The PDK used here is IHP SG13G2 with a modified .lib file: the timing, capacitance and power values were changed, while the .lef, .gds and wire RC files are unchanged. All results below are for the modified .lib, and differ from what the original PDK gives.

$ cat src/rtl/atto.sv
// atto: mesh router node with west-first then south routing, two input FIFOs
// (north, east), a one-entry PE injection register and a PE ejection port.
module atto #(
   parameter logic [3:0]  X_LOCAL    = 4'd0,
   parameter logic [3:0]  Y_LOCAL    = 4'd0,
   parameter int unsigned FIFO_DEPTH = 4
) (
   input  logic        clka,
   input  logic        rsta,
   input  logic [47:0] north_channel_din,
   input  logic [1:0]  north_diff_pair_din,
   input  logic [47:0] east_channel_din,
   input  logic [1:0]  east_diff_pair_din,
   input  logic [47:0] pe_channel_din,
   input  logic [1:0]  pe_diff_pair_din,
   output logic [47:0] south_channel_dout,
   output logic [1:0]  south_diff_pair_dout,
   output logic [47:0] west_channel_dout,
   output logic [1:0]  west_diff_pair_dout,
   output logic [39:0] pe_channel_dout,
   output logic [1:0]  pe_diff_pair_dout,
   output logic        r2pe_ack_dout
);

   localparam int unsigned AW         = $clog2(FIFO_DEPTH);
   localparam logic [AW:0] FULL_COUNT = (AW + 1)'(FIFO_DEPTH);
   localparam int unsigned NORTH      = 0;
   localparam int unsigned EAST       = 1;

   typedef enum logic [1:0] {RT_WEST, RT_SOUTH, RT_LOCAL} route_e;
   typedef enum logic {PRI_NORTH, PRI_EAST} rr_e;

   function automatic logic pair_legal(input logic [1:0] p);
      return (p == 2'b01) || (p == 2'b10);
   endfunction

   function automatic route_e route_xy(input logic [47:0] f);
      if (f[47:44] != X_LOCAL)
         return RT_WEST;
      else if (f[43:40] != Y_LOCAL)
         return RT_SOUTH;
      else
         return RT_LOCAL;
   endfunction

   logic [47:0] fifo_mem [2][FIFO_DEPTH];
   logic [AW-1:0] wr_ptr [2];
   logic [AW-1:0] rd_ptr [2];
   logic [AW:0]   count  [2];
   logic [1:0]    pair_q [2];
   logic [47:0]   din    [2];
   logic [1:0]    pair_in [2];
   logic [47:0]   head   [2];
   logic [1:0]    head_valid;
   logic [1:0]    push;
   logic [1:0]    pop;

   logic        pe_valid;
   logic [47:0] pe_flit;
   logic [1:0]  pe_pair_q;
   logic        pe_capture;
   logic        pe_fwd;

   rr_e rr_south;
   rr_e rr_eject;

   route_e n_route, e_route, p_route;
   logic n_s, n_x, e_s, e_w, e_x, p_s, p_w, p_x;
   logic gs_n, gs_e, gs_p, gw_e, gw_p, gx_n, gx_e, gx_p;
   logic [47:0] south_next;
   logic [47:0] west_next;
   logic [39:0] eject_next;

   always_comb begin
      din[NORTH]     = north_channel_din;
      din[EAST]      = east_channel_din;
      pair_in[NORTH] = north_diff_pair_din;
      pair_in[EAST]  = east_diff_pair_din;
   end

   // A full FIFO drops the arriving flit even if its head leaves on the same edge.
   always_comb begin
      push       = '0;
      head_valid = '0;
      for (int unsigned i = 0; i < 2; i++) begin
         head[i]       = fifo_mem[i][rd_ptr[i]];
         head_valid[i] = (count[i] != '0);
         push[i]       = pair_legal(pair_in[i]) && (pair_in[i] != pair_q[i]) &&
                         (count[i] != FULL_COUNT);
      end
      pe_capture = pair_legal(pe_diff_pair_din) && (pe_diff_pair_din != pe_pair_q) && !pe_valid;
   end

   always_comb begin
      n_route = (head[NORTH][43:40] != Y_LOCAL) ? RT_SOUTH : RT_LOCAL;
      e_route = route_xy(head[EAST]);
      p_route = route_xy(pe_flit);

      n_s = head_valid[NORTH] && (n_route == RT_SOUTH);
      n_x = head_valid[NORTH] && (n_route == RT_LOCAL);
      e_s = head_valid[EAST]  && (e_route == RT_SOUTH);
      e_w = head_valid[EAST]  && (e_route == RT_WEST);
      e_x = head_valid[EAST]  && (e_route == RT_LOCAL);
      p_s = pe_valid && (p_route == RT_SOUTH);
      p_w = pe_valid && (p_route == RT_WEST);
      p_x = pe_valid && (p_route == RT_LOCAL);

      gs_n = n_s && (!e_s || (rr_south == PRI_NORTH));
      gs_e = e_s && (!n_s || (rr_south == PRI_EAST));
      gs_p = p_s && !n_s && !e_s;
      gw_e = e_w;
      gw_p = p_w && !e_w;
      gx_n = n_x && (!e_x || (rr_eject == PRI_NORTH));
      gx_e = e_x && (!n_x || (rr_eject == PRI_EAST));
      gx_p = p_x && !n_x && !e_x;

      pop[NORTH] = gs_n || gx_n;
      pop[EAST]  = gs_e || gw_e || gx_e;
      pe_fwd     = gs_p || gw_p || gx_p;

      south_next = gs_n ? head[NORTH] : (gs_e ? head[EAST] : pe_flit);
      west_next  = gw_e ? head[EAST] : pe_flit;
      eject_next = gx_n ? head[NORTH][39:0] : (gx_e ? head[EAST][39:0] : pe_flit[39:0]);
   end

   always_ff @(posedge clka) begin
      for (int unsigned i = 0; i < 2; i++)
         if (push[i])
            fifo_mem[i][wr_ptr[i]] <= din[i];
   end

   always_ff @(posedge clka) begin
      if (rsta) begin
         for (int unsigned i = 0; i < 2; i++) begin
            wr_ptr[i] <= '0;
            rd_ptr[i] <= '0;
            count[i]  <= '0;
            pair_q[i] <= 2'b10;
         end
      end else begin
         for (int unsigned i = 0; i < 2; i++) begin
            if (pair_legal(pair_in[i]))
               pair_q[i] <= pair_in[i];
            if (push[i])
               wr_ptr[i] <= wr_ptr[i] + AW'(1);
            if (pop[i])
               rd_ptr[i] <= rd_ptr[i] + AW'(1);
            case ({push[i], pop[i]})
               2'b10:   count[i] <= count[i] + (AW + 1)'(1);
               2'b01:   count[i] <= count[i] - (AW + 1)'(1);
               default: ;
            endcase
         end
      end
   end

   always_ff @(posedge clka) begin
      if (rsta) begin
         south_channel_dout   <= '0;
         south_diff_pair_dout <= 2'b10;
         west_channel_dout    <= '0;
         west_diff_pair_dout  <= 2'b10;
         pe_channel_dout      <= '0;
         pe_diff_pair_dout    <= 2'b10;
         r2pe_ack_dout        <= 1'b0;
         pe_valid             <= 1'b0;
         pe_flit              <= '0;
         pe_pair_q            <= 2'b10;
         rr_south             <= PRI_NORTH;
         rr_eject             <= PRI_NORTH;
      end else begin
         r2pe_ack_dout <= pe_fwd;
         if (gs_n || gs_e || gs_p) begin
            south_channel_dout   <= south_next;
            south_diff_pair_dout <= ~south_diff_pair_dout;
         end
         if (gw_e || gw_p) begin
            west_channel_dout   <= west_next;
            west_diff_pair_dout <= ~west_diff_pair_dout;
         end
         if (gx_n || gx_e || gx_p) begin
            pe_channel_dout   <= eject_next;
            pe_diff_pair_dout <= ~pe_diff_pair_dout;
         end
         if (gs_n)
            rr_south <= PRI_EAST;
         else if (gs_e)
            rr_south <= PRI_NORTH;
         if (gx_n)
            rr_eject <= PRI_EAST;
         else if (gx_e)
            rr_eject <= PRI_NORTH;
         if (pe_fwd)
            pe_valid <= 1'b0;
         else if (pe_capture) begin
            pe_valid <= 1'b1;
            pe_flit  <= pe_channel_din;
         end
         if (pair_legal(pe_diff_pair_din))
            pe_pair_q <= pe_diff_pair_din;
      end
   end

endmodule

$ cat config.mk
export PLATFORM = ihp-sg13g2
export DESIGN_NAME = atto
export DESIGN_NICKNAME = d
export VERILOG_FILES = /design/src/rtl/atto.sv
export SDC_FILE = /design/constraint.sdc
export NUM_CORES = 1
export LEC_CHECK = 0
export ABC_AREA = 0
export BUFFER_PORTS_ARGS = -buffer_cell sg13g2_buf_2
export CAP_MARGIN = 20
export CORE_UTILIZATION = 40
export CTS_BUF_LIST = sg13g2_buf_4 sg13g2_buf_8
export DETAILED_ROUTE_END_ITERATION = 8
export LIB_FILES = /design/modified/sg13g2_stdcell_typ_1p20V_25C.lib
export PLACE_DENSITY = 0.72
export SLEW_MARGIN = 15
export SYNTH_ARGS = -nofsm -noshare
export SYNTH_HDL_FRONTEND = slang
export SYNTH_SLANG_ARGS = --single-unit
$ cat constraint.sdc
create_clock -name clka -period 1.85 [get_ports clka]
set_clock_uncertainty 0.2 [all_clocks]
set_input_delay 0.37 -clock clka [delete_from_list [all_inputs] [get_ports clka]]
set_output_delay 0.37 -clock clka [all_outputs]
set_load 0.02 [all_outputs]
$ cat ihp-sg13g2_excerpts/config.mk
# Excerpt of ihp-sg13g2/config.mk
# A value set with ?= is a default, which the design's own settings replace.
export DONT_USE_CELLS += \
sg13g2_lgcp_1 \
sg13g2_sighold \
sg13g2_slgcp_1 \
sg13g2_dfrbp_2
export IO_PLACER_V ?= Metal2
export IO_PLACER_H ?= Metal3
export CORE_MARGIN ?= 17.5
export PLACE_DENSITY ?= 0.65
export MIN_ROUTING_LAYER    ?= Metal2
export MAX_ROUTING_LAYER    ?= Metal5
$ cat ihp-sg13g2_excerpts/tech.lef
# Excerpt of ihp-sg13g2/lef/sg13g2_tech.lef
LAYER Metal1
  TYPE ROUTING ;
  DIRECTION HORIZONTAL ;
  PITCH 0.42 ;
  WIDTH 0.16 ;
END Metal1
LAYER Metal2
  TYPE ROUTING ;
  DIRECTION VERTICAL ;
  PITCH 0.48 ;
  WIDTH 0.20 ;
END Metal2
LAYER Metal3
  TYPE ROUTING ;
  DIRECTION HORIZONTAL ;
  PITCH 0.42 ;
  WIDTH 0.20 ;
END Metal3
LAYER Metal4
  TYPE ROUTING ;
  DIRECTION VERTICAL ;
  PITCH 0.48 ;
  WIDTH 0.20 ;
END Metal4
LAYER Metal5
  TYPE ROUTING ;
  DIRECTION HORIZONTAL ;
  PITCH 0.42 ;
  WIDTH 0.20 ;
END Metal5
# Excerpt of ihp-sg13g2/lef/sg13g2_stdcell.lef
SITE CoreSite
  CLASS CORE ;
  SIZE 0.48 BY 3.78 ;
END CoreSite
$ cat ihp-sg13g2_excerpts/setRC.tcl
# Excerpt of ihp-sg13g2/setRC.tcl
# Resistance in kohm and capacitance in pF, per um of wire. Final timing uses extracted values instead.
set_layer_rc -layer Metal2 -resistance 2.53519E-03 -capacitance 1.69121E-04
set_layer_rc -layer Metal3 -resistance 1.54329E-03 -capacitance 1.82832E-04
set_layer_rc -layer Metal4 -resistance 6.31424E-04 -capacitance 1.66454E-04
set_layer_rc -layer Metal5 -resistance 6.84051E-04 -capacitance 8.57431E-05
set_wire_rc -signal -resistance 2.07259E-03 -capacitance 1.73072E-04
set_wire_rc -clock -resistance 2.48603E-03 -capacitance 1.44812E-04
$ cat ihp-sg13g2_excerpts/modified/cells.lib
/* modified .lib (not the original values) */
/* An excerpt, not the whole library; the values are the modified ones that the flow read. Cells:
   for some kinds of gate, the type with the most total area after synthesis of run 1. Some cells of
   the worst setup path after layout of run 1 are included. Some of that path's arcs have their
   delay table, with only the index points near the path's slews and loads. Of an arc's conditions,
   only those that set its delay on the path are kept. The other tables are samples, cut to their
   first index points. Everything else is left out. */
/* /design/modified/sg13g2_stdcell_typ_1p20V_25C.lib (modified) */
library (sg13g2_stdcell_typ_1p20V_25C) {
  delay_model : table_lookup;
  capacitive_load_unit (1,pf);
  leakage_power_unit : "1pW";
  time_unit : "1ns";
  voltage_unit : "1V";
  nom_voltage : 1.2;
  power_lut_template (POWER_7x7ds1) {
    variable_1 : input_transition_time;
    variable_2 : total_output_net_capacitance;
  }
  lu_table_template (TIMING_DELAY_7x7ds1) {
    variable_1 : input_net_transition;
    variable_2 : total_output_net_capacitance;
  }
  power_lut_template (passive_POWER_7x1ds1) {
    variable_1 : input_transition_time;
  }
  cell (sg13g2_a21oi_1) {
    area : 9.072;
    cell_leakage_power : 78.9891;
    pin (Y) {
      direction : "output";
      function : "!((A1*A2)+B1)";
    }
    pin (A1) {
      direction : "input";
      capacitance : 0.00340573;
    }
    pin (A2) {
      direction : "input";
      capacitance : 0.00344592;
    }
    pin (B1) {
      direction : "input";
      capacitance : 0.00325247;
    }
  }
  cell (sg13g2_a21oi_2) {
    area : 14.5152;
    pin (Y) {
      direction : "output";
      function : "!((A1*A2)+B1)";
      timing () {
        related_pin : "A2";
        timing_sense : negative_unate;
        timing_type : combinational;
        cell_rise (TIMING_DELAY_7x7ds1) {
          index_1 ("0.0186, 0.0966");
          index_2 ("0.001, 0.0468");
          values ( \
            "0.066804, 0.243297", \
            "0.102899, 0.286701" \
          );
        }
      }
    }
    pin (A1) {
      direction : "input";
      capacitance : 0.00656874;
    }
    pin (A2) {
      direction : "input";
      capacitance : 0.00687072;
    }
    pin (B1) {
      direction : "input";
      capacitance : 0.00637332;
    }
  }
  cell (sg13g2_and2_1) {
    area : 9.072;
    cell_leakage_power : 180.269;
    pin (X) {
      direction : "output";
      function : "(A*B)";
      timing () {
        related_pin : "A";
        timing_sense : positive_unate;
        timing_type : combinational;
        cell_rise (TIMING_DELAY_7x7ds1) {
          index_1 ("0.0186, 0.0966");
          index_2 ("0.001, 0.0234");
          values ( \
            "0.0457453, 0.0932066", \
            "0.0679562, 0.116089" \
          );
        }
      }
    }
    pin (A) {
      direction : "input";
      capacitance : 0.00277139;
    }
    pin (B) {
      direction : "input";
      capacitance : 0.00276437;
    }
  }
  cell (sg13g2_buf_1) {
    area : 7.2576;
    cell_leakage_power : 87.1504;
    pin (X) {
      direction : "output";
      function : "A";
    }
    pin (A) {
      direction : "input";
      capacitance : 0.00310084;
    }
  }
  cell (sg13g2_buf_16) {
    area : 45.36;
    pin (X) {
      direction : "output";
      function : "A";
      timing () {
        related_pin : "A";
        timing_sense : positive_unate;
        timing_type : combinational;
        cell_fall (TIMING_DELAY_7x7ds1) {
          index_1 ("0.0186, 0.0966");
          index_2 ("0.001, 0.3744");
          values ( \
            "0.0568106, 0.116604", \
            "0.0901413, 0.151099" \
          );
        }
      }
    }
    pin (A) {
      direction : "input";
      capacitance : 0.0233584;
    }
  }
  cell (sg13g2_dfrbpq_1) {
    area : 48.9888;
    cell_leakage_power : 525.831;
    pin (Q) {
      direction : "output";
      function : "IQ";
    }
    pin (CLK) {
      direction : "input";
      capacitance : 0.00293586;
      internal_power () {
        rise_power (passive_POWER_7x1ds1) {
          index_1 ("0.0186, 0.0966, 0.174");
          values ( \
            "0.00916884, 0.00884821, 0.00887013" \
          );
        }
      }
    }
    pin (D) {
      direction : "input";
      capacitance : 0.0015048;
    }
    pin (RESET_B) {
      direction : "input";
      capacitance : 0.00539186;
    }
    ff (IQ,IQN) {
      clear : "RESET_B'";
      clocked_on : "CLK";
      next_state : "D";
    }
  }
  cell (sg13g2_dfrbpq_2) {
    area : 50.8032;
    pin (Q) {
      direction : "output";
      function : "IQ";
      timing () {
        related_pin : "CLK";
        timing_sense : non_unate;
        timing_type : rising_edge;
        cell_rise (TIMING_DELAY_7x7ds1) {
          index_1 ("0.0186, 0.0966");
          index_2 ("0.001, 0.0468");
          values ( \
            "0.149056, 0.212928", \
            "0.182475, 0.246339" \
          );
        }
      }
    }
    pin (CLK) {
      direction : "input";
      capacitance : 0.0029458;
    }
    pin (D) {
      direction : "input";
      capacitance : 0.00150868;
    }
    pin (RESET_B) {
      direction : "input";
      capacitance : 0.00543856;
    }
    ff (IQ,IQN) {
      clear : "RESET_B'";
      clocked_on : "CLK";
      next_state : "D";
    }
  }
  cell (sg13g2_inv_1) {
    area : 5.4432;
    cell_leakage_power : 59.223;
    pin (Y) {
      direction : "output";
      function : "!(A)";
      timing () {
        related_pin : "A";
        timing_sense : negative_unate;
        timing_type : combinational;
        cell_rise (TIMING_DELAY_7x7ds1) {
          index_1 ("0.0186, 0.0966");
          index_2 ("0.001, 0.0234");
          values ( \
            "0.0143953, 0.0594278", \
            "0.0278834, 0.0891653" \
          );
        }
      }
    }
    pin (A) {
      direction : "input";
      capacitance : 0.00324022;
    }
  }
  cell (sg13g2_mux2_1) {
    area : 18.144;
    cell_leakage_power : 189.681;
    pin (X) {
      direction : "output";
      function : "(!S*A0)+(S*A1)";
      timing () {
        related_pin : "S";
        timing_sense : negative_unate;
        timing_type : combinational;
        when : "(A0 * !A1)";
        cell_rise (TIMING_DELAY_7x7ds1) {
          index_1 ("0.0186, 0.0966");
          index_2 ("0.001, 0.0234");
          values ( \
            "0.0843603, 0.134907", \
            "0.10867, 0.159293" \
          );
        }
      }
      internal_power () {
        related_pin : "S";
        rise_power (POWER_7x7ds1) {
          index_1 ("0.0186, 0.0966");
          index_2 ("0.001, 0.0234");
          values ( \
            "0.00780602, 0.00813334", \
            "0.00772747, 0.00803819" \
          );
        }
      }
    }
    pin (A0) {
      direction : "input";
      capacitance : 0.00300299;
    }
    pin (A1) {
      direction : "input";
      capacitance : 0.00311538;
    }
    pin (S) {
      direction : "input";
      capacitance : 0.00545433;
    }
  }
  cell (sg13g2_nand2_1) {
    area : 7.2576;
    cell_leakage_power : 71.4961;
    pin (Y) {
      direction : "output";
      function : "!(A*B)";
      internal_power () {
        related_pin : "B";
        rise_power (POWER_7x7ds1) {
          index_1 ("0.0186, 0.0966");
          index_2 ("0.001, 0.0234, 0.039");
          values ( \
            "0.00138107, 0.00148553, 0.00146805", \
            "0.00127306, 0.00138915, 0.00139283" \
          );
        }
      }
    }
    pin (A) {
      direction : "input";
      capacitance : 0.00369399;
    }
    pin (B) {
      direction : "input";
      capacitance : 0.00381199;
    }
  }
  cell (sg13g2_nand2_2) {
    area : 10.8864;
    pin (Y) {
      direction : "output";
      function : "!(A*B)";
      timing () {
        related_pin : "B";
        timing_sense : negative_unate;
        timing_type : combinational;
        cell_fall (TIMING_DELAY_7x7ds1) {
          index_1 ("0.0186, 0.0966");
          index_2 ("0.001, 0.0468");
          values ( \
            "0.0321982, 0.127858", \
            "0.0550613, 0.163347" \
          );
        }
      }
    }
    pin (A) {
      direction : "input";
      capacitance : 0.00715727;
    }
    pin (B) {
      direction : "input";
      capacitance : 0.00731281;
    }
  }
  cell (sg13g2_nor2_1) {
    area : 7.2576;
    cell_leakage_power : 87.0697;
    pin (Y) {
      direction : "output";
      function : "!(A+B)";
    }
    pin (A) {
      direction : "input";
      capacitance : 0.0040137;
    }
    pin (B) {
      direction : "input";
      capacitance : 0.00385316;
    }
  }
  cell (sg13g2_nor4_2) {
    area : 21.7728;
    pin (Y) {
      direction : "output";
      function : "!(A+B+C+D)";
      timing () {
        related_pin : "B";
        timing_sense : negative_unate;
        timing_type : combinational;
        cell_rise (TIMING_DELAY_7x7ds1) {
          index_1 ("0.0186, 0.0966");
          index_2 ("0.001, 0.0468");
          values ( \
            "0.114914, 0.411706", \
            "0.142314, 0.440541" \
          );
        }
      }
    }
    pin (A) {
      direction : "input";
      capacitance : 0.00760172;
    }
    pin (B) {
      direction : "input";
      capacitance : 0.00754665;
    }
    pin (C) {
      direction : "input";
      capacitance : 0.00748712;
    }
    pin (D) {
      direction : "input";
      capacitance : 0.00730484;
    }
  }
  cell (sg13g2_o21ai_1) {
    area : 9.072;
    cell_leakage_power : 110.177;
    pin (Y) {
      direction : "output";
      function : "!((A1+A2)*B1)";
      timing () {
        related_pin : "A2";
        timing_sense : negative_unate;
        timing_type : combinational;
        cell_fall (TIMING_DELAY_7x7ds1) {
          index_1 ("0.0186, 0.0966, 0.174");
          index_2 ("0.001, 0.0234");
          values ( \
            "0.0483666, 0.164418", \
            "0.0769557, 0.207551", \
            "0.0925837, 0.243112" \
          );
        }
      }
    }
    pin (A1) {
      direction : "input";
      capacitance : 0.00414701;
    }
    pin (A2) {
      direction : "input";
      capacitance : 0.00410894;
    }
    pin (B1) {
      direction : "input";
      capacitance : 0.00394784;
    }
  }
  cell (sg13g2_or2_1) {
    area : 9.072;
    cell_leakage_power : 86.1713;
    pin (X) {
      direction : "output";
      function : "(A+B)";
      timing () {
        related_pin : "B";
        timing_sense : positive_unate;
        timing_type : combinational;
        cell_rise (TIMING_DELAY_7x7ds1) {
          index_1 ("0.0186, 0.0966, 0.174");
          index_2 ("0.001, 0.0234, 0.039");
          values ( \
            "0.0370554, 0.0836494, 0.11441", \
            "0.0613189, 0.108408, 0.139273", \
            "0.076533, 0.12422, 0.15497" \
          );
        }
      }
    }
    pin (A) {
      direction : "input";
      capacitance : 0.00288844;
    }
    pin (B) {
      direction : "input";
      capacitance : 0.00268763;
    }
  }
  cell (sg13g2_tiehi) {
    area : 7.2576;
    cell_leakage_power : 41.8076;
    pin (L_HI) {
      direction : "output";
      function : "1";
    }
  }
  cell (sg13g2_xnor2_1) {
    area : 14.5152;
    cell_leakage_power : 229.825;
    pin (Y) {
      direction : "output";
      function : "!(A^B)";
      timing () {
        related_pin : "A";
        timing_sense : non_unate;
        timing_type : combinational;
        cell_rise (TIMING_DELAY_7x7ds1) {
          index_1 ("0.0186, 0.0966, 0.174");
          index_2 ("0.001, 0.0234, 0.039");
          values ( \
            "0.042429, 0.145404, 0.215551", \
            "0.0639115, 0.170495, 0.240926", \
            "0.0772568, 0.192166, 0.263206" \
          );
        }
      }
    }
    pin (A) {
      direction : "input";
      capacitance : 0.00567801;
    }
    pin (B) {
      direction : "input";
      capacitance : 0.00513919;
    }
  }
}
# results with the modified .lib
==> The excerpt's cells in the synthesized netlist of run 1 <==
{ "synth_cell_usage": {"columns": ["cell", "count", "total_area_um2"], "rows": [
  ["dfrbpq_1", 598, 29295.3],
  ["mux2_1", 546, 9906.6],
  ["nand2_1", 268, 1945.0],
  ["a21oi_1", 136, 1233.8],
  ["buf_1", 93, 675.0],
  ["nor2_1", 77, 558.8],
  ["and2_1", 54, 489.9],
  ["a21oi_2", 17, 246.8],
  ["xnor2_1", 17, 246.8],
  ["nand2_2", 21, 228.6],
  ["o21ai_1", 21, 190.5],
  ["buf_16", 3, 136.1],
  ["or2_1", 11, 99.8],
  ["inv_1", 16, 87.1],
  ["nor4_2", 2, 43.5],
  ["tiehi", 1, 7.3],
  ["types not in the excerpt (20)", 339, 6565.9],
  ["total", 2220, 51956.7]
]} }

==> Slew, load and delay along the final worst setup path of run 1 <==
Loads are pin plus wire capacitance. Wire resistance can move a delay away from a plain table lookup.
{ "layout_launch": {"path_type": "register -> register", "launch_clk_at_ns": 0.3671} }
{ "layout_arcs": {"columns": ["cell", "pins", "edges", "wire_delay_in_ns", "input_slew_ns", "fanout", "output_load_pF", "arc_delay_ns"], "rows": [
  ["dfrbpq_2", "CLK->Q", "rise->rise", 0.0000, 0.0288, 2, 0.0183, 0.1775],
  ["buf_8", "A->X", "rise->rise", 0.0002, 0.0442, 6, 0.0588, 0.0814],
  ["mux4_1", "S0->X", "rise->fall", 0.0013, 0.0378, 2, 0.0174, 0.1923],
  ["nor4_2", "B->Y", "fall->rise", 0.0003, 0.0615, 1, 0.0093, 0.1839],
  ["buf_2", "A->X", "rise->rise", 0.0002, 0.1486, 4, 0.0300, 0.1396],
  ["buf_2", "A->X", "rise->rise", 0.0005, 0.0658, 2, 0.0086, 0.0814],
  ["or2_1", "B->X", "rise->rise", 0.0001, 0.0277, 2, 0.0130, 0.0649],
  ["o21ai_1", "A2->Y", "rise->fall", 0.0001, 0.0438, 1, 0.0084, 0.0974],
  ["buf_4", "A->X", "fall->fall", 0.0001, 0.0964, 6, 0.1069, 0.1533],
  ["buf_16", "A->X", "fall->fall", 0.0032, 0.0839, 6, 0.0681, 0.0942],
  ["buf_16", "A->X", "fall->fall", 0.0044, 0.0278, 8, 0.0666, 0.0705],
  ["mux2_1", "S->X", "fall->rise", 0.0018, 0.0252, 1, 0.0085, 0.1034],
  ["nand2_2", "B->Y", "rise->fall", 0.0000, 0.0370, 1, 0.0090, 0.0548],
  ["a21oi_2", "A2->Y", "fall->rise", 0.0001, 0.0450, 1, 0.0052, 0.0955]
]} }
{ "layout_path_end": {"t_arrival_ns": 1.9696, "t_required_ns": 1.9050, "slack_ns": -0.0646} }

# results with the modified .lib
==> impl_metrics.env, run 1 <==
export IMPL_drv_fanout=1
export IMPL_clockBufferDepth=3
export IMPL_synth_commonest_cells="dfrbpq_1, mux2_1, nand2_1"
export IMPL_fin_cells=3553
export IMPL_ir_worst_vdd_mv=6.74
export IMPL_n_antenna_cell=0
export IMPL_track_usage_pct=9.61
export IMPL_tap_cells=0
export IMPL_cp_top_family="buffers and inverters"
export IMPL_dieArea_sq_um=156000
export IMPL_syn2layout_area_growth_pct=29.1
export IMPL_hold_class="reg2reg"
export IMPL_dieWidth_um=395
export IMPL_final_util_pct=52.4
export IMPL_synth_cell_types=36
export IMPL_grt_max_degree=17
export IMPL_fin_ws_ns=-0.0646
export IMPL_use_metal2_pct=22.8
export IMPL_drt_initial_drc_count=898
export IMPL_start_kind="register"
export IMPL_ff2ff_setup_slack_ns=-0.06
export IMPL_worst_path_buf_inv=6
export IMPL_status="finished with violations"
export IMPL_period_share_pct=103
export IMPL_synth_xor_area_share_pct=0.531
export IMPL_use_metal3_pct=16.1
export IMPL_overflow=0
export IMPL_nets=3701
export IMPL_drt_total_wl_mm=118
export IMPL_clk_pin_slew_ns=0.03
export IMPL_required_ns=1.90
export IMPL_metal4_usage_pct=0.139
export IMPL_top_usage_layer="Metal2"
export IMPL_fin_crit_ns=1.91
export IMPL_ys_flop_type="dfrbpq_1"
export IMPL_antenna_found_initial=0
export IMPL_rsz0062_at_grt="yes"
export IMPL_setup_viol_count_final=38
export IMPL_setup_tns_ns=-1.30
export IMPL_p_leak_nw=3210
export IMPL_fmax_mhz=522
export IMPL_drc=0
export IMPL_syn_inst=2220
export IMPL_slew_violations=0
export IMPL_first_global_vias=21700
export IMPL_synth_compound_area_share_pct=4.85
export IMPL_cts_tree="built"
export IMPL_syn_area_per_cell_sq_um=23.4
export IMPL_power_density_nw_per_um2=550
export IMPL_clk_latency_ns=0.38
export IMPL_maxCapViolCount=0
export IMPL_yosysSeqAreaShare_pct=56.4
export IMPL_yosysWarnings=1
export IMPL_netlist_area_sq_um=52000
export IMPL_clock_root_buffer="buf_8"
export IMPL_row_count=94
export IMPL_clock_sinks=598
export IMPL_cp_arrival_ns=1.97
export IMPL_htreeDepth=4
export IMPL_crit_fanout=8
export IMPL_crit_chain="buf_8 -> mux4_1 -> nor4_2 -> buf_2 -> buf_2 -> or2_1 -> o21ai_1 -> buf_4 -> buf_16 -> buf_16 -> mux2_1 -> nand2_2 -> a21oi_2"
export IMPL_port_buffers=294
export IMPL_synthMuxAreaShare_pct=26.1
export IMPL_synth_most_common_cell="dfrbpq_1"
export IMPL_dpl_hpwl_mm=92.2
export IMPL_drive_above_1_share_pct=20.7
export IMPL_wl_per_cell_um=33.1
export IMPL_synth_area_leaders="dfrbpq_1, mux2_1, mux4_1"
export IMPL_relSlewSlack_pct=83.2
export IMPL_fp_coreArea_sq_um=128000
export IMPL_synth_comb_area_leader="multiplexers"
export IMPL_violations="fanout limit, setup timing"
export IMPL_drtAntennaViolNets=0
export IMPL_routed_via_count=20300
export IMPL_yosysTopAreaCell="dfrbpq_1"
export IMPL_tightest_slew_ns=0.421
export IMPL_dp_slack_ns=-0.261
export IMPL_critical_path_class="reg2reg"
export IMPL_numCtsBuffers=92
export IMPL_die_height_um=395
export IMPL_via_per_inst=5.71
export IMPL_synth_simple_gate_area_share_pct=8.19
export IMPL_place_gp_congestion=0.541
export IMPL_ys_ff_latch=598
export IMPL_post_place_cells=3278
export IMPL_end_kind="register"
export IMPL_drtPass1Iterations=5
export IMPL_ios=295
export IMPL_hold_viol=0
export IMPL_start_util_pct=40.6
export IMPL_synth_top_area_share_pct=56.4
export IMPL_cpPeakStageDelay_ns=0.19
export IMPL_slowest_stage="mux4_1"
export IMPL_grt_pass1_wl_mm=170
[routing by layer]
layer	share of wire, %	routed length (um)
Metal5	0.0051	6
Metal4	1.8	2090
Metal3	46	53800
Metal2	52	61600
[power breakdown]
part           internal, mW  total (mW)  switching [mW]
clock                  2.67        6.28            3.61
combinational          5.11        10.6            5.53
sequential             18.5        20.0            1.46
total                  26.3        36.9            10.6
[sequential cells by signal, indices dropped and copies added, names as in the netlist, 4 cells and up]
name,flops
wr_ptr,4
south_channel_dout,48
west_channel_dout,48
count,6
pe_flit,48
pair_q,4
pe_channel_dout,40
rd_ptr,4
fifo_mem,384
[cells by family (layout without fill, tap and decap cells)]
group / Yosys count / in the layout
buffers and inverters: 202 / 938
XOR/XNOR: 19 / 19
other: 1 / 598
AND/OR/NAND/NOR: 522 / 522
AO/OA/AOI/OAI: 236 / 236
multiplexers: 642 / 642
flip-flops: 598 / 598
[cell type report]
cell class | count | area, sq um
clock buffer | 97 | 2290
clock inverter | 1 | 7.26
fill | 6831 | 60800
inverter | 16 | 87.1
multi-input combinational | 1419 | 21000
sequential | 598 | 29300
tie | 598 | 4340
timing repair buffer | 824 | 10100
[worst paths after layout]
path               startpoint                    end  depth (start not counted)
max              rd_ptr[0][0]  south_channel_dout[8]                         13
min          fifo_mem[0][239]       fifo_mem[0][239]                          1
max reg2reg      rd_ptr[0][0]  south_channel_dout[8]                         13
min reg2reg  fifo_mem[0][239]       fifo_mem[0][239]                          1
[worst reg2reg max path, stage delays in order, from the launching register on]
cell      delay [ns]
dfrbpq_2        0.18
buf_8           0.08
mux4_1          0.19
nor4_2          0.18
buf_2           0.14
buf_2           0.08
or2_1           0.06
o21ai_1         0.10
buf_4           0.15
buf_16          0.10
buf_16          0.07
mux2_1          0.11
nand2_2         0.05
a21oi_2         0.10
[through the flow]
stage / power [mW] / hold slack (ns) / area [sq um]
final: 36.9 / 0.0626 / 67100
after global routing: 38.5 / 0.0110 / 67100
after CTS: 36.8 / 0.00899 / 66500
after detailed placement: 30.1 / 0.0565 / 61300
after global placement: 29.9 / 0.0555 / 61300
after floorplan: 26.5 / 0.0481 / 56300
[layout by cell type (no fill, tap or decap), drive strengths merged]
master,instances
buf,773
tiehi,598
dfrbpq,598
mux2,546
nand2,289
a21oi,153
dlygate4sd3,148
mux4,96
nor2,81
and2,54
nor3,54
a221oi,46
o21ai,21
xnor2,17
inv,17
a22oi,12
or2,11
nand3,11
nand2b,6
nor4,5
nor2b,4
a21o,4
or4,2
and3,2
xor2,2
or3,1
nand3b,1
and4,1
[timing repair]
item | CTS | global route
setup buffers | 14 | 20
endpoints found under the setup margin | 119 | 208
hold buffers | 148 | 0
pin swaps | 54 | 39
endpoints found under the hold margin | 436 | 0
resized for setup | 68 | 78
Note: power is estimated with default switching activity, not from simulation.
==> run 2, diff against run 1 <==
CTS_BUF_LIST = unset   (was sg13g2_buf_4 sg13g2_buf_8)
# results with the modified .lib
==> run 2 against run 1 <==
Compared with the run above: the run still ends with fanout limit, setup timing unresolved; hold slack got worse by 0.014 ns; critical path depth decreased by 2; sequential share of layout area decreased by 1.7 points; clock-buffer cell count unchanged; cell count unchanged; combinational power about the same; register-to-register slack got worse by 0.05 ns; via count decreased by 0.20%; sequential power about the same; first-iteration DRC count increased by 10%; critical endpoint is now south_channel_dout[30].
==> impl_metrics.env, run 2 (synthesis gave the netlist of run 1 again) <==
export IMPL_die_height_um=395
export IMPL_dpl_cell_area_sq_um=61300
export IMPL_rsz0062_at_grt="yes"
export IMPL_cts_tree="built"
export IMPL_min_from="pe_channel_din[39]"
export IMPL_dieArea_sq_um=156000
export IMPL_end_kind="register"
export IMPL_crit_chain="buf_4 -> mux4_1 -> or4_1 -> nor3_2 -> buf_1 -> or3_1 -> buf_2 -> buf_8 -> buf_4 -> nand2_1 -> a21oi_2"
export IMPL_fmax_mhz=508
export IMPL_drive_above_1_share_pct=23.1
export IMPL_drc=0
export IMPL_nets=3701
export IMPL_relSlewSlack_pct=81.5
export IMPL_numCtsBuffers=92
export IMPL_clock_root_buffer="buf_16"
export IMPL_n_antenna_cell=0
export IMPL_grt_max_degree=17
export IMPL_p_total_mw=40.7
export IMPL_slew_violations=0
export IMPL_clk_latency_ns=0.34
export IMPL_via_per_inst=5.70
export IMPL_fp_coreArea_sq_um=128000
export IMPL_ios=295
export IMPL_r2r_start="rd_ptr[0][3]"
export IMPL_tap_cells=0
export IMPL_period_share_pct=106
export IMPL_final_common_cell="tiehi"
export IMPL_overflow=0
export IMPL_tightest_slew_ns=0.464
export IMPL_required_ns=1.87
export IMPL_routed_via_count=20300
export IMPL_first_global_vias=21700
export IMPL_clockBufferDepth=3
export IMPL_layout_cells_most_common_list="tiehi, dfrbpq_1, mux2_1"
export IMPL_htreeDepth=4
export IMPL_ff2ff_setup_slack_ns=-0.12
export IMPL_clock_sinks=598
export IMPL_port_buffers=294
export IMPL_grt_pass1_wl_mm=171
export IMPL_syn2layout_area_growth_pct=34.3
export IMPL_stdcell_area_sq_um=69800
export IMPL_critical_path_class="reg2reg"
export IMPL_largest_reg_flops=384
export IMPL_row_count=94
export IMPL_place_gp_congestion=0.541
export IMPL_whs_endpoint="pe_flit[39]"
export IMPL_fin_ws_ns=-0.118
export IMPL_ir_worst_vdd_mv=7.24
export IMPL_cpPeakStageDelay_ns=0.23
export IMPL_start_util_pct=40.6
export IMPL_power_density_nw_per_um2=583
export IMPL_drv_fanout=1
export IMPL_setup_viol_count_final=48
export IMPL_hold_depth=3
export IMPL_wl_per_cell_um=33.5
export IMPL_slowest_stage="dfrbpq_2"
export IMPL_p_leak_nw=3160
export IMPL_r2r_end="south_channel_dout[30]"
export IMPL_drtAntennaViolNets=0
export IMPL_dpl_hpwl_mm=92.2
export IMPL_drt_total_wl_mm=119
export IMPL_maxCapViolCount=0
export IMPL_crit_fanout=7
export IMPL_setup_tns_ns=-2.36
export IMPL_fin_crit_ns=1.97
export IMPL_status="finished with violations"
export IMPL_cp_arrival_ns=1.99
export IMPL_clk_pin_slew_ns=0.02
export IMPL_drt_initial_drc_count=988
export IMPL_crit_top_cell="buf_4"
export IMPL_antenna_found_initial=0
export IMPL_hold_viol=0
export IMPL_reg2reg_depth=11
export IMPL_final_util_pct=54.6
export IMPL_track_usage_pct=9.66
export IMPL_dieWidth_um=395
export IMPL_start_kind="register"
export IMPL_violations="fanout limit, setup timing"
export IMPL_hold_class="in2reg"
export IMPL_drtPass1Iterations=5
[run 2: cell count changes in the layout (fill, tap and decap cells not counted), sizes merged]
cell / before / now
dlygate4sd3: 148 / 139
buf: 773 / 782
[run 2: layout make-up]
cell class	instances	area, sq um
fillers	6552	58100
flip-flops and latches	598	29300
multi-input cells	1419	21300
repair buffers	824	10400
clock buffers	97	4400
tie cells	598	4340
inverters	16	87.1
clock inverters	1	7.26
[run 2: worst max path at each step]
stage	startpoint	endpoint	slack, ns	cells past startpoint
2_1_floorplan	rd_ptr[0][2]	south_channel_dout[39]	0.11	13
3_3_place_gp	rd_ptr[0][0]	south_channel_dout[3]	-0.23	11
3_5_place_dp	rd_ptr[0][0]	south_channel_dout[1]	-0.26	11
4_1_cts	rd_ptr[0][0]	south_channel_dout[35]	-0.09	12
5_1_grt	rd_ptr[0][0]	south_channel_dout[42]	-0.19	13
6_report	rd_ptr[0][3]	south_channel_dout[30]	-0.12	11
[run 2: worst max-delay path, delay by kind of cell (launching register included)]
kind	cells	cell delay, ns
compound gates	1	0.11
buf+inv	5	0.59
flops	1	0.23
mux	1	0.12
simple gates	4	0.61
[run 2: routing by layer]
metal   wire length (um)  track usage (%)  up-vias
Metal1                 -                -    10600
Metal2             62200             22.8     9324
Metal3             54100             16.2      329
Metal4              2580            0.212        0
Metal5                 0                0        -
[run 2: timing repair]
item,4_1_cts,5_1_grt
endpoints found under the setup margin,112,122
setup buffers,18,24
hold endpoints to repair,418,0
gates cloned,0,0
resized for setup,93,162
pin swaps,66,93
hold buffers,139,0
[run 2: through the flow]
| stage | hold slack (ns) | setup slack (ns) | cells |
|---|---|---|---|
| global route | 0.00967 | -0.188 | 3553 |
| global placement | 0.0555 | -0.232 | 3278 |
| finish | 0.0488 | -0.118 | 3553 |
| floorplan | 0.0481 | 0.112 | 2817 |
| CTS | 0.00401 | -0.0853 | 3532 |
| detailed placement | 0.0565 | -0.261 | 3278 |
[run 2: power breakdown]
part,internal [mW],total (mW),switching [mW]
logic,5.20,10.9,5.67
registers,18.6,20.0,1.46
clock network,5.26,9.76,4.50
total,29.0,40.7,11.6
==> run 3, diff against run 2 <==
TNS_END_PERCENT = 20   (was unset)
# results with the modified .lib
==> run 3 against run 2 <==
Compared with the run above: the flow still finishes with violations (fanout limit, setup timing); highest routed layer is now Metal5; critical path depth is the same; maximum frequency grew 4.0%; wire length shrank 1.0%; sequential share of layout area grew 0.61 points; hold slack gained 0.0029 ns; clock power is essentially flat; via count shrank 0.19%; sequential power is essentially flat; worst setup slack gained 0.076 ns; global-route usage is essentially flat; largest power group unchanged; critical endpoint is now south_channel_dout[41].
==> impl_metrics.env, run 3 (synthesis gave the netlist of run 1 again) <==
export IMPL_grt_max_degree=17
export IMPL_fmax_mhz=529
export IMPL_drtAntennaViolNets=0
export IMPL_n_antenna_cell=0
export IMPL_antenna_found_initial=0
export IMPL_numCtsBuffers=92
export IMPL_tightest_slew_ns=0.421
export IMPL_port_buffers=294
export IMPL_via_per_inst=5.72
export IMPL_place_gp_congestion=0.541
export IMPL_layout_cells_most_common_list="tiehi, dfrbpq_1, mux2_1"
export IMPL_cts_tree="built"
export IMPL_drc=0
export IMPL_drt_total_wl_mm=118
export IMPL_dieWidth_um=395
export IMPL_p_leak_nw=3190
export IMPL_hold_slack_ns=0.0517
export IMPL_final_common_cell="tiehi"
export IMPL_fin_ws_ns=-0.0421
export IMPL_fp_coreArea_sq_um=128000
export IMPL_clock_root_buffer="buf_16"
export IMPL_row_count=94
export IMPL_grt_pass1_wl_mm=171
export IMPL_overflow=0
export IMPL_drtPass1Iterations=5
export IMPL_final_util_pct=53.8
export IMPL_ios=295
export IMPL_dpl_cell_area_sq_um=61300
export IMPL_clock_sinks=598
export IMPL_drive_above_1_share_pct=20.5
export IMPL_end_kind="register"
export IMPL_die_height_um=395
export IMPL_relSlewSlack_pct=83.2
export IMPL_power_density_nw_per_um2=586
export IMPL_period_share_pct=102
export IMPL_drv_fanout=1
export IMPL_crit_fanout=8
export IMPL_clk_latency_ns=0.34
export IMPL_clockBufferDepth=3
export IMPL_fin_crit_ns=1.89
export IMPL_stdcell_area_sq_um=68800
export IMPL_drt_initial_drc_count=950
export IMPL_ir_worst_vdd_mv=7.21
export IMPL_dpl_hpwl_mm=92.2
export IMPL_first_global_vias=21700
export IMPL_nets=3681
export IMPL_routed_via_count=20200
export IMPL_clk_pin_slew_ns=0.02
export IMPL_hold_class="in2reg"
export IMPL_setup_viol_count_final=32
export IMPL_critical_path_class="reg2reg"
export IMPL_required_ns=1.85
export IMPL_syn2layout_area_growth_pct=32.4
export IMPL_htreeDepth=4
export IMPL_tap_cells=0
export IMPL_wl_per_cell_um=33.3
export IMPL_fillers=6629
export IMPL_hold_viol=0
export IMPL_violations="fanout limit, setup timing"
export IMPL_largest_reg_flops=384
export IMPL_status="finished with violations"
export IMPL_start_util_pct=40.6
export IMPL_dieArea_sq_um=156000
export IMPL_start_kind="register"
export IMPL_maxCapViolCount=0
export IMPL_cp_arrival_ns=1.89
export IMPL_track_usage_pct=9.65
export IMPL_slew_violations=0
export IMPL_rsz0062_at_grt="yes"
==> run 3: worst paths after layout <==
| check | start | end | slack, ns | cells after the start |
|---|---|---|---|---|
| setup reg to reg | rd_ptr[0][2] | south_channel_dout[41] | -0.04 | 11 |
| setup / recovery | rd_ptr[0][2] | south_channel_dout[41] | -0.04 | 11 |
| hold / removal | pe_channel_din[39] | pe_flit[39] | 0.05 | 3 |
| hold reg to reg | fifo_mem[0][240] | fifo_mem[0][240] | 0.06 | 1 |
==> run 3: cell type report <==
class / instances / area, sq um / share of cell area (%)
sequential: 598 / 29300 / 42.6
multi-input combinational: 1419 / 20900 / 30.4
timing repair buffer: 804 / 9710 / 14.1
clock buffer: 97 / 4400 / 6.40
tie: 598 / 4340 / 6.31
inverter: 16 / 87.1 / 0.127
clock inverter: 1 / 7.26 / 0.0105
==> run 3: repair_timing <==
| action | 4_1_cts | 5_1_grt |
|---|---|---|
| setup buffers | 12 | 6 |
| pin swaps | 60 | 30 |
| resized for setup | 70 | 57 |
| endpoints found under the hold margin | 418 | 0 |
| cloned | 0 | 0 |
| endpoints found under the setup margin | 112 | 122 |
| hold buffers | 139 | 0 |
==> run 3: critical path, cell delays in order, from the launching register on <==
cell and delay [ns]:
dfrbpq_2 0.19, buf_8 0.09, mux4_1 0.18, nor4_2 0.23, nor3_2 0.11, buf_1 0.12
nor3_2 0.15, buf_2 0.13, buf_16 0.09, buf_8 0.08, nand2_1 0.06, a21oi_1 0.12
==> run 3: stage by stage <==
step / power, mW / setup slack, ns / instances / TNS [ns]
4_1_cts: 40.3 / -0.0862 / 3527 / -2.87
2_1_floorplan: 26.5 / 0.112 / 2817 / 0
3_5_place_dp: 30.1 / -0.261 / 3278 / -14.93
6_report: 40.3 / -0.0421 / 3533 / -0.525
5_1_grt: 42.0 / -0.149 / 3533 / -6.70
3_3_place_gp: 29.9 / -0.232 / 3278 / -10.35
==> run 3: layer usage <==
layer | routed length [um] | global-route usage [%] | vias up
Metal5 | 1 | 0 | -
Metal3 | 54000 | 16.1 | 327
Metal2 | 61300 | 22.8 | 9334
Metal1 | - | - | 10600
Metal4 | 2480 | 0.220 | 2
==> run 3: power breakdown <==
group | total, mW | switching [mW] | internal [mW]
logic | 10.6 | 5.51 | 5.06
registers | 20.0 | 1.45 | 18.6
clock network | 9.76 | 4.50 | 5.26
